## src/rtl/reg_file_param.sv

```systemverilog
// Parametrised register file for the decode stage.
// - Two combinational read ports and one synchronous write port.
// - Optional hardwired zero register and optional write-first bypass.
// - Per-register pending-write scoreboard for hazard checks.
// - Handshaked dump engine that streams every register out in order.
module reg_file_param #(
  parameter int DATA_W   = 16,
  parameter int ADDR_W   = 4,
  parameter int ZERO_REG = 1,
  parameter int BYPASS   = 1
) (
  input  logic              clk,
  input  logic              rst_n,
  input  logic              wr_en,
  input  logic [ADDR_W-1:0] wr_addr,
  input  logic [DATA_W-1:0] wr_data,
  input  logic [ADDR_W-1:0] rs_addr,
  input  logic [ADDR_W-1:0] rt_addr,
  output logic [DATA_W-1:0] rs_data,
  output logic [DATA_W-1:0] rt_data,
  input  logic              mark_en,
  input  logic [ADDR_W-1:0] mark_addr,
  output logic              rs_pending,
  output logic              rt_pending,
  input  logic              dump_start,
  output logic              dump_valid,
  input  logic              dump_ready,
  output logic [ADDR_W-1:0] dump_addr,
  output logic [DATA_W-1:0] dump_data,
  output logic              dump_busy,
  output logic              dump_done
);

  localparam int DEPTH = 2 ** ADDR_W;
  localparam bit ZERO_EN = (ZERO_REG != 0);
  localparam bit BYP_EN  = (BYPASS != 0);
  localparam logic [ADDR_W-1:0] LAST_IDX = {ADDR_W{1'b1}};

  // Dump handshake: a word moves on a rising edge where dump_valid and
  // dump_ready are both 1; while valid is high and ready is low, dump_addr
  // and dump_data stay unchanged. dump_valid never depends on dump_ready.
  typedef enum logic [1:0] {
    S_IDLE = 2'd0,
    S_LOAD = 2'd1,
    S_SEND = 2'd2,
    S_DONE = 2'd3
  } dump_state_e;

  logic [DATA_W-1:0] mem_q [DEPTH];
  logic [DATA_W-1:0] mem_d [DEPTH];
  logic [DEPTH-1:0]  pend_q, pend_d;

  dump_state_e       state_q, state_d;
  logic [ADDR_W-1:0] idx_q, idx_d;
  logic [ADDR_W-1:0] dump_addr_q, dump_addr_d;
  logic [DATA_W-1:0] dump_data_q, dump_data_d;

  // Observable copy of the dump FSM state for checkers.
  dump_state_e       dump_state;
  assign dump_state = state_q;

  logic wr_ok;
  logic rs_hit, rt_hit;
  assign wr_ok  = wr_en && !(ZERO_EN && (wr_addr == '0));
  assign rs_hit = BYP_EN && wr_en && (wr_addr == rs_addr);
  assign rt_hit = BYP_EN && wr_en && (wr_addr == rt_addr);

  // Next register contents and scoreboard; a mark beats a same-cycle write.
  always_comb begin
    mem_d  = mem_q;
    pend_d = pend_q;
    if (wr_ok) mem_d[wr_addr] = wr_data;
    if (wr_en) pend_d[wr_addr] = 1'b0;
    if (mark_en) pend_d[mark_addr] = 1'b1;
    if (ZERO_EN) pend_d[0] = 1'b0;
  end

  // Read port A: zero register, then bypass, then array.
  always_comb begin
    rs_data = mem_q[rs_addr];
    if (ZERO_EN && (rs_addr == '0)) rs_data = '0;
    else if (rs_hit) rs_data = wr_data;
  end

  // Read port B: same priority as port A.
  always_comb begin
    rt_data = mem_q[rt_addr];
    if (ZERO_EN && (rt_addr == '0)) rt_data = '0;
    else if (rt_hit) rt_data = wr_data;
  end

  // Pending flags; a write landing this cycle resolves the hazard via bypass.
  always_comb begin
    rs_pending = pend_q[rs_addr] && !rs_hit;
    rt_pending = pend_q[rt_addr] && !rt_hit;
  end

  // Dump FSM next state; LOAD samples the array before this cycle's write.
  always_comb begin
    state_d     = state_q;
    idx_d       = idx_q;
    dump_addr_d = dump_addr_q;
    dump_data_d = dump_data_q;
    case (state_q)
      S_IDLE: begin
        if (dump_start) begin
          state_d = S_LOAD;
          idx_d   = '0;
        end
      end
      S_LOAD: begin
        dump_addr_d = idx_q;
        dump_data_d = (ZERO_EN && (idx_q == '0)) ? '0 : mem_q[idx_q];
        state_d     = S_SEND;
      end
      S_SEND: begin
        if (dump_ready) begin
          if (idx_q == LAST_IDX) begin
            state_d = S_DONE;
          end else begin
            idx_d   = idx_q + 1'b1;
            state_d = S_LOAD;
          end
        end
      end
      S_DONE: state_d = S_IDLE;
      default: state_d = S_IDLE;
    endcase
  end

  assign dump_valid = (state_q == S_SEND);
  assign dump_busy  = (state_q != S_IDLE);
  assign dump_done  = (state_q == S_DONE);
  assign dump_addr  = dump_addr_q;
  assign dump_data  = dump_data_q;

  // State registers with synchronous active-low clear.
  always_ff @(posedge clk) begin
    if (!rst_n) begin
      for (int i = 0; i < DEPTH; i++) mem_q[i] <= '0;
      pend_q      <= '0;
      state_q     <= S_IDLE;
      idx_q       <= '0;
      dump_addr_q <= '0;
      dump_data_q <= '0;
    end else begin
      for (int i = 0; i < DEPTH; i++) mem_q[i] <= mem_d[i];
      pend_q      <= pend_d;
      state_q     <= state_d;
      idx_q       <= idx_d;
      dump_addr_q <= dump_addr_d;
      dump_data_q <= dump_data_d;
    end
  end

endmodule

```

## config.mk

```make
export PLATFORM = asap7
export DESIGN_NAME = reg_file_param
export DESIGN_NICKNAME = d
export VERILOG_FILES = /design/src/rtl/reg_file_param.sv
export SDC_FILE = /design/constraint.sdc
export NUM_CORES = 1
export LEC_CHECK = 0
export BUFFER_PORTS_ARGS = -buffer_cell BUFx2_ASAP7_75t_R
export CAP_MARGIN = 10
export CORE_UTILIZATION = 44
export CORNER = BC
export DETAILED_ROUTE_END_ITERATION = 7
export GPL_ROUTABILITY_DRIVEN = 0
export PLACE_DENSITY = 0.67
export SYNTH_ARGS = -nofsm -noshare
export SYNTH_HDL_FRONTEND = slang
export SYNTH_SLANG_ARGS = --single-unit
```

## constraint.sdc

```tcl
# times in ps, capacitances in fF
create_clock -name clk -period 562 [get_ports clk]
set_input_delay 28.1 -clock clk [delete_from_list [all_inputs] [get_ports clk]]
set_output_delay 28.1 -clock clk [all_outputs]
set_load 0.5 [all_outputs]
```

==> flow_summary.json, run 1 <==
{
  "leakagePower_nw": 202,
  "cts_sinks": 281,
  "dpl.hpwl_mm": 5.39,
  "end_kind": "primary output",
  "synth-async-reset-ratio_pct": 0,
  "r2r_start": "idx_q[0]$_SDFFE_PN0P_",
  "netlist_instances": 2480,
  "wl_m4_mm": 1.50,
  "arrival_ps": 380,
  "finalCritPeriodShare_pct": 72.6,
  "period_needed_ps": 408,
  "yosysWarnings": 1,
  "top_layer": "M6",
  "slew_headroom_pct": 8.40,
  "status": "completed",
  "fin_tns_setup_ps": 0,
  "seqPwrFrac_pct": 44.8,
  "avgSynthCellArea_um2": 0.115,
  "critPathRequiredTime_ps": 534,
  "antennaDiodeCount": 0,
  "core_um2": 646,
  "clk_pin_slew_worst_paths_ps": 19,
  "hold_viol": 0,
  "cts-root-buf": "BUFx8",
  "holdBufCountCts": 18,
  "syn_nets": 2518,
  "cp_top_family": "compound AO/OA/AOI/OAI gates",
  "syn2layout_area_growth_pct": 1.61,
  "crit_start": "rs_addr[0]",
  "io_buffers": 94,
  "clock.fmax_mhz": 2450,
  "maxCapViolations": 0,
  "cts_tree": "built",
  "drc": 0,
  "p_comb_share_pct": 19.8,
  "drtIter0Drc": 855,
  "worstSkewPairLatency_ps": 71,
  "cts.path.max_buffers": 3,
  "power.density_nw_per_um2": 6110,
  "vdd_drop_max_v": 0.00309,
  "skew_ps": 6.87,
  "min_from": "wr_data[7]",
  "p_total_mw": 1.78,
  "critPathMostFrequentCell": "OA211x2",
  "wl_m2_mm": 2.91,
  "layout_commonest_cell": "OA211x2",
  "numCtsBuffers": 17,
  "yosysSeqAreaShare_pct": 28.6,
  "first_global_vias": 20800,
  "num_rows": 94,
  "dr.pass1.iters": 5,
  "worst_slew_pin_slew_ps": 293,
  "die_w_um": 27.5,
  "dr_wl_m3_mm": 4.74,
  "path_cells": "BUFx4, BUFx6f, OA211x2, OA33x2, OA211x2, OA21x2, BUFx2",
  "worst-path-buf-inv": 3,
  "layout_common_cells": "OA211x2, NAND2x1, DFFHQNx1",
  "grt_max_degree": 191,
  "hold_path_class": "input port to register",
  "regArea_um2": 82.0,
  "vias": 25100,
  "start_util_pct": 44.3,
  "vias_per_cell": 9.60,
  "worst_setup_path_start_kind": "input port",
  "slowest_delay_ps": 66,
  "dieHeight_um": 27.5,
  "wl_mm": 9.42,
  "drv_slew": 0,
  "cts_resized": 0,
  "n_fill_cell": 3274,
  "grt_overflow": 0,
  "p_int_mw": 1.27,
  "rsz0062_at_grt": "false",
  "io_pins": 95,
  "worstSetupPathType": "input port to primary output",
  "postCtsSetupBuffers": 0,
  "syn_area_um2": 286,
  "path_max_fanout": 113,
  "drtAntennaViolNets": 0,
  "layout.nets": 2409,
  "dieArea_um2": 756,
  "p_clk_share_pct": 35.4,
  "wl_per_cell_um": 3.60,
  "ys_types": 33,
  "multiInputGateArea_um2": 172,
  "setup_viol": 0,
  "ys_ff_latch": 281,
  "drive_gt1_share_pct": 38.3,
  "p_switching_mw": 0.502,
  "synthFlopType": "DFFHQNx1",
  "p_sw_share_pct": 28.3,
  "critical_path.slowest_cell": "OA211x2",
  "grt_pass1_wl_mm": 13.1,
  "cts_max_level": 1,
  "grtUsageTotal_pct": 14.1
}
-- cell type report --
class | count | share of cell area, %
clock inverter | 2 | 0.160
tap | 236 | 2.37
inverter | 269 | 4.07
clock buffer | 27 | 2.28
multi-input combinational | 1664 | 59.1
sequential | 281 | 28.2
timing repair buffer | 138 | 3.82
-- Yosys cell counts (all sizes together) (3+ instances only) --
| library cell | number | share of area (%) |
|---|---|---|
| AO21 | 270 | 8.3 |
| NOR2 | 53 | 1.6 |
| OA21 | 96 | 3.4 |
| OA33 | 11 | 0.56 |
| BUF | 266 | 7.2 |
| OA211 | 548 | 22 |
| XOR2 | 8 | 0.45 |
| AOI22 | 3 | 0.15 |
| OR3 | 82 | 2.5 |
| AND4 | 6 | 0.21 |
| AO32 | 15 | 0.61 |
| AND3 | 38 | 1.2 |
| DFFHQN | 281 | 29 |
| OAI22 | 16 | 0.82 |
| AO221 | 49 | 2.5 |
| NAND2 | 383 | 12 |
| OA31 | 20 | 1.5 |
| OR4 | 5 | 0.18 |
| AND2 | 52 | 1.6 |
| INV | 269 | 4.1 |
-- power groups by stage --
stage          logic, mW  registers [mW]  clock network (mW)
2_1_floorplan      0.277           0.818                   0
3_3_place_gp       0.335           0.822                   0
3_5_place_dp       0.337           0.822                   0
4_1_cts            0.341           0.798               0.622
5_1_grt            0.358           0.797               0.644
6_report           0.351           0.797               0.629
-- per-stage QoR --
stage	area [um2]	hold slack, ps	worst slack [ps]	cells	utilization, %
5_1_grt	291	3.26	168	2617	45.0
6_report	291	2.96	154	2617	45.0
3_5_place_dp	282	48.5	177	2569	43.7
2_1_floorplan	286	39.2	361	2480	-
3_3_place_gp	282	48.2	180	2569	43.7
4_1_cts	290	0.323	180	2616	45.0
-- flip-flops by register name, summed over array words and instances (netlist names) --
register and cells:
pend_q 15, dump_data 16, mem_q 240, idx_q 4, dump_state 2, dump_addr 4
-- layer usage --
metal  vias to the layer above  track usage (%)
M7                           -                0
M6                           0                0
M5                           6             2.72
M4                         254             4.36
M3                        2505             30.6
M2                       13700             30.6
M1                        8622                -
-- final timing paths --
path / endpoint / slack, ps / depth (start not counted)
max: rs_data[1] / 154 / 7
min: mem_q[87]$_SDFFE_PN0P_ / 3 / 2
max reg2reg: dump_data[14]$_SDFFE_PN0P_ / 168 / 6
min reg2reg: dump_data[8]$_SDFFE_PN0P_ / 49 / 2
-- kinds of logic (layout without fill, tap and decap cells) --
kind of cell,Yosys count,after routing,share of synthesized area [%]
compound gates,1033,1033,40.4
xor+xnor,8,8,0.448
buf+inv,535,436,11.3
flops,281,281,28.6
simple gates,623,623,19.2
Note: power is estimated with default switching activity, not from simulation.
==> inputs of run 2 (changes only) <==
==> constraint.sdc (replaced) <==
# times in ps, capacitances in fF
create_clock -name clk -period 380 [get_ports clk]
set_input_delay 19 -clock clk [delete_from_list [all_inputs] [get_ports clk]]
set_output_delay 19 -clock clk [all_outputs]
set_load 0.5 [all_outputs]
==> run 2 against run 1 <==
  * The run now ends with max-slew violations unresolved
  * Total power up 48%
  * Final cell count up 1.8%
  * Flip-flop and latch count unchanged
  * Sequential share of layout area down 0.39 points
  * Non-clock buffer count up 48
  * Cell area up 1.4%
  * Die area unchanged
  * Clock skew down 0.60 ps
  * Combinational power up 49%
  * Via count about the same
  * Critical path type unchanged
  * Critical endpoint is now rt_data[3]
  * Largest power group unchanged
  * Highest routed layer is now M7
==> flow_summary.json, run 2 (synthesis results as in run 1) <==
{
  "postCtsSetupBuffers": 0,
  "antennaDiodeCount": 0,
  "top_layer": "M7",
  "period_needed_ps": 317,
  "final_cell_area_um2": 295,
  "critPathMostFrequentCell": "BUFx2",
  "finalCritPeriodShare_pct": 83.5,
  "worstSetupPathType": "input port to primary output",
  "wl_m2_mm": 2.96,
  "skew_ps": 6.27,
  "cts-root-buf": "BUFx8",
  "fin_tns_setup_ps": 0,
  "cts_tree": "built",
  "numCtsBuffers": 17,
  "syn2layout_area_growth_pct": 3.05,
  "grt_overflow": 0,
  "rsz0062_at_grt": "false",
  "largest_register": "mem_q",
  "crit_start": "rt_addr[1]",
  "num_rows": 94,
  "slew_headroom_pct": -5.45,
  "drtIter0Drc": 922,
  "layout.nets": 2457,
  "worst_slew_pin_slew_ps": 337,
  "dieHeight_um": 27.5,
  "critical_path.slowest_cell": "NOR3x1",
  "leakagePower_nw": 206,
  "r2r_start": "idx_q[1]$_SDFFE_PN0P_",
  "wl_m4_mm": 1.61,
  "core_um2": 646,
  "wl_per_cell_um": 3.56,
  "endpoint": "rt_data[3]",
  "io_pins": 95,
  "dpl.hpwl_mm": 6.07,
  "worst_setup_path_start_kind": "input port",
  "clk_pin_slew_worst_paths_ps": 16,
  "drtAntennaViolNets": 0,
  "n_fill_cell": 3216,
  "drv_slew": 23,
  "violations": "max-slew violations",
  "slowest_delay_ps": 57,
  "dr.pass1.iters": 5,
  "reg2reg_depth": 5,
  "vdd_drop_max_v": 0.00517,
  "drive_gt1_share_pct": 39.5,
  "cts_max_level": 1,
  "cts.path.max_buffers": 3,
  "regToRegSetupSlack_ps": 88,
  "dieArea_um2": 756,
  "final_util_pct": 45.7,
  "maxCapViolations": 0,
  "vias": 25100,
  "layout_commonest_cell": "OA211x2",
  "wl_mm": 9.49,
  "layout_common_cells": "OA211x2, NAND2x1, DFFHQNx1",
  "path_cells": "BUFx2, BUFx3, XOR2x2, OR3x1, NOR3x1, OA31x2, BUFx2",
  "grt_pass1_wl_mm": 13.3,
  "setup_viol": 0,
  "die_w_um": 27.5,
  "vias_per_cell": 9.42,
  "critPathRequiredTime_ps": 361,
  "start_util_pct": 44.3,
  "cts_sinks": 281,
  "first_global_vias": 20900,
  "grtUsageTotal_pct": 14.3,
  "placed_area_um2": 286,
  "setup_slack_ps": 62.7,
  "cts_resized": 0,
  "post-place-ws_ps": 76.6,
  "path_max_fanout": 28,
  "drc": 0,
  "power.density_nw_per_um2": 8900,
  "grt_max_degree": 159,
  "reg2reg_to": "dump_data[11]$_SDFFE_PN0P_",
  "status": "finished with violations",
  "p_total_mw": 2.63,
  "hold_viol": 0,
  "largest_register_ff_count": 240,
  "end_kind": "primary output",
  "worstSkewPairLatency_ps": 69,
  "dr_wl_m3_mm": 4.62,
  "hold_path_class": "input port to register",
  "clock.fmax_mhz": 3150,
  "arrival_ps": 298,
  "io_buffers": 94
}
==> run 2: cell types whose count changed in the layout (fill, tap and decap cells not counted), sizes merged <==
cell,previous run,this run
CKINVDC,1,0
INV,270,271
BUF,165,213
==> run 2: layout make-up <==
type / instances / area, um2 / share of cell area (%)
flip-flops and latches: 281 / 82.0 / 27.8
multi-input cells: 1664 / 172 / 58.3
inverters: 269 / 11.8 / 4.01
clock buffers: 27 / 6.81 / 2.31
clock inverters: 2 / 0.175 / 0.0593
well taps: 236 / 6.88 / 2.33
repair buffers: 186 / 15.3 / 5.20
==> run 2: what timing repair did <==
action                     CTS  global route
hold endpoints to repair   260             0
setup endpoints to repair    0             0
hold buffers                32             0
==> run 2: how the worst min path moves through the flow <==
stage                     startpoint                 endpoint  slack (ps)  depth (start not counted)
2_1_floorplan             wr_data[6]  mem_q[134]$_SDFFE_PN0P_          30                          1
3_3_place_gp   idx_q[3]$_SDFFE_PN0P_    idx_q[3]$_SDFFE_PN0P_          47                          1
6_report                mark_addr[0]    pend_q[15]$_SDFF_PN0_           1                          4
5_1_grt                   wr_data[2]  mem_q[210]$_SDFFE_PN0P_           1                          3
4_1_cts                 mark_addr[0]     pend_q[7]$_SDFF_PN0_         0.8                          4
3_5_place_dp   idx_q[3]$_SDFFE_PN0P_    idx_q[3]$_SDFFE_PN0P_          48                          1
==> run 2: through the flow <==
step           hold slack, ps  cells
6_report                 1.37   2665
2_1_floorplan            30.1   2480
3_5_place_dp             48.4   2604
4_1_cts                 0.846   2665
5_1_grt                  1.28   2665
3_3_place_gp             46.9   2604
==> run 2: routing by layer <==
metal | up-vias | global-route usage (%)
M3 | 2616 | 29.6
M2 | 13500 | 32.0
M4 | 281 | 5.10
M7 | - | 0.0514
M6 | 2 | 0
M1 | 8718 | -
M5 | 10 | 2.83
==> run 2: worst max-delay path: cells and delay by family <==
| kind | cells | cell delay (ps) |
|---|---|---|
| compound gates | 1 | 45 |
| xor+xnor | 1 | 33 |
| simple gates | 2 | 82 |
| buf+inv | 3 | 89 |
==> run 2: where the power goes <==
part           total (mW)  internal [mW]  switching (mW)
Clock               0.925          0.498           0.426
Combinational       0.523          0.243           0.280
Sequential           1.18           1.15          0.0272
Total                2.63           1.89           0.734
==> inputs of run 3 (changes only) <==
--- a/config.mk
+++ b/config.mk
@@ -11,7 +11,7 @@
 export CORNER = BC
 export DETAILED_ROUTE_END_ITERATION = 7
 export GPL_ROUTABILITY_DRIVEN = 0
-export PLACE_DENSITY = 0.67
+export PLACE_DENSITY = 0.7
 export SYNTH_ARGS = -nofsm -noshare
 export SYNTH_HDL_FRONTEND = slang
 export SYNTH_SLANG_ARGS = --single-unit
==> constraint.sdc (replaced) <==
# times in ps, capacitances in fF
create_clock -name clk -period 290 [get_ports clk]
set_input_delay 14.5 -clock clk [delete_from_list [all_inputs] [get_ports clk]]
set_output_delay 14.5 -clock clk [all_outputs]
set_load 0.5 [all_outputs]
==> run 3 against run 2 <==
  * The run now ends clean
  * Final cell count is 2.4% higher
  * First-iteration DRC count is 5.9% lower
  * Critical path depth stayed put
  * Wire length is 1.3% higher
  * Flip-flop and latch count stayed put
  * Global-route usage is 0.22 points higher
  * Critical path type unchanged
  * Critical endpoint is now rt_data[12]
  * Largest cell class unchanged
==> flow_summary.json, run 3 (synthesis results as in run 1) <==
{
  "status": "completed",
  "reg2reg_depth": 5,
  "layout.nets": 2524,
  "wl_per_cell_um": 3.52,
  "dieHeight_um": 27.5,
  "numCtsBuffers": 17,
  "hold_path_class": "input port to register",
  "worst_setup_path_start_kind": "input port",
  "setup_viol": 0,
  "worstSkewPairLatency_ps": 66,
  "drv_slew": 0,
  "path_max_fanout": 77,
  "wl_mm": 9.61,
  "grt_max_degree": 78,
  "antennaDiodeCount": 0,
  "cts_tree": "built",
  "dieArea_um2": 756,
  "arrival_ps": 262,
  "layout_commonest_cell": "OA211x2",
  "finalCritPeriodShare_pct": 95.3,
  "drc": 0,
  "hold_depth": 3,
  "skew_ps": 5.33,
  "leakagePower_nw": 212,
  "core_um2": 646,
  "drive_gt1_share_pct": 41.1,
  "slew_headroom_pct": 39.8,
  "end_kind": "primary output",
  "worst_slew_pin_slew_ps": 193,
  "dp.cells": 2645,
  "num_rows": 94,
  "period_needed_ps": 276,
  "drtIter0Drc": 868,
  "largest_register": "mem_q",
  "start_util_pct": 44.3,
  "die_w_um": 27.5,
  "n_fill_cell": 3202,
  "clk_pin_slew_worst_paths_ps": 13,
  "cts-root-buf": "BUFx8",
  "largest_register_ff_count": 240,
  "io_pins": 95,
  "maxCapViolations": 0,
  "dpl.hpwl_mm": 6.16,
  "cts_max_level": 1,
  "rsz0062_at_grt": "false",
  "vias_per_cell": 9.45,
  "fin_tns_setup_ps": 0,
  "postCtsSetupBuffers": 0,
  "hold_viol": 0,
  "holdBufCountCts": 57,
  "vdd_drop_max_v": 0.00557,
  "instances_no_fill": 2729,
  "worstSetupPathType": "input port to primary output",
  "grtUsageTotal_pct": 14.5,
  "cts_sinks": 281,
  "io_buffers": 94,
  "grt_pass1_wl_mm": 13.5,
  "cts_resized": 0,
  "first_global_vias": 21700,
  "layout_common_cells": "OA211x2, NAND2x1, DFFHQNx1",
  "power.density_nw_per_um2": 11200,
  "vias": 25800,
  "dr.pass1.iters": 4,
  "drtAntennaViolNets": 0,
  "clock.fmax_mhz": 3620,
  "syn2layout_area_growth_pct": 4.92,
  "grt_overflow": 0,
  "cts.path.max_buffers": 3,
  "critPathRequiredTime_ps": 276
}
[run 3: cell types whose count changed in the layout (fill, tap and decap cells not counted)]
| cell | before | now |
|---|---|---|
| INVx5 | 1 | 0 |
| INVx3 | 2 | 3 |
| BUFx2 | 126 | 153 |
| BUFx3 | 47 | 74 |
| BUFx6f | 14 | 28 |
| BUFx12 | 1 | 2 |
| BUFx4f | 4 | 1 |
| BUFx24 | 2 | 0 |
[run 3: critical path, stage by stage]
cell and delay (ps):
BUFx2 16, BUFx6f 23, OA211x2 68, OR4x1 27
AND4x1 17, OA21x2 21, BUFx2 15
[run 3: final cells by class]
class                      instances  area [um2]  share of cell area, %
clock buffer                      24        5.89                   1.96
clock inverter                     2       0.146                 0.0486
multi-input combinational       1664         172                   57.2
sequential                       281        82.0                   27.3
inverter                         269        11.8                   3.94
tap                              236        6.88                   2.29
timing repair buffer             253        21.6                   7.20
[run 3: worst paths after layout]
| kind | from | to | slack, ps |
|---|---|---|---|
| setup / recovery | rt_addr[1] | rt_data[12] | 14 |
| hold / removal | rst_n | dump_state[0]$_SDFFE_PN0P_ | 2 |
| setup reg to reg | dump_state[0]$_SDFFE_PN0P_ | dump_data[5]$_SDFFE_PN0P_ | 43 |
| hold reg to reg | dump_data[10]$_SDFFE_PN0P_ | dump_data[10]$_SDFFE_PN0P_ | 49 |
[run 3: where the power goes]
| group | switching (mW) | total (mW) | internal (mW) |
|---|---|---|---|
| clock network | 0.543 | 1.11 | 0.563 |
| registers | 0.0334 | 1.54 | 1.51 |
| logic | 0.374 | 0.704 | 0.329 |
[run 3: routing by layer]
metal	GRT usage, %	routed length, um	share of wire, %
M7	0.0367	3	0.031
M6	0	12	0.12
M5	3.35	341	3.5
M4	5.08	1640	17
M3	31.1	4790	50
M2	30.9	2820	29
[run 3: metrics by stage]
stage	setup slack (ps)	area (um2)	hold WS [ps]	total power [mW]	util [%]
finish	13.7	300	1.62	3.35	46.5
global route	21.4	300	0.213	3.39	46.5
CTS	26.0	300	0.232	3.33	46.5
detailed placement	41.6	290	46.0	2.26	44.9
global placement	43.0	290	46.1	2.25	44.9
floorplan	102	286	25.6	2.12	-
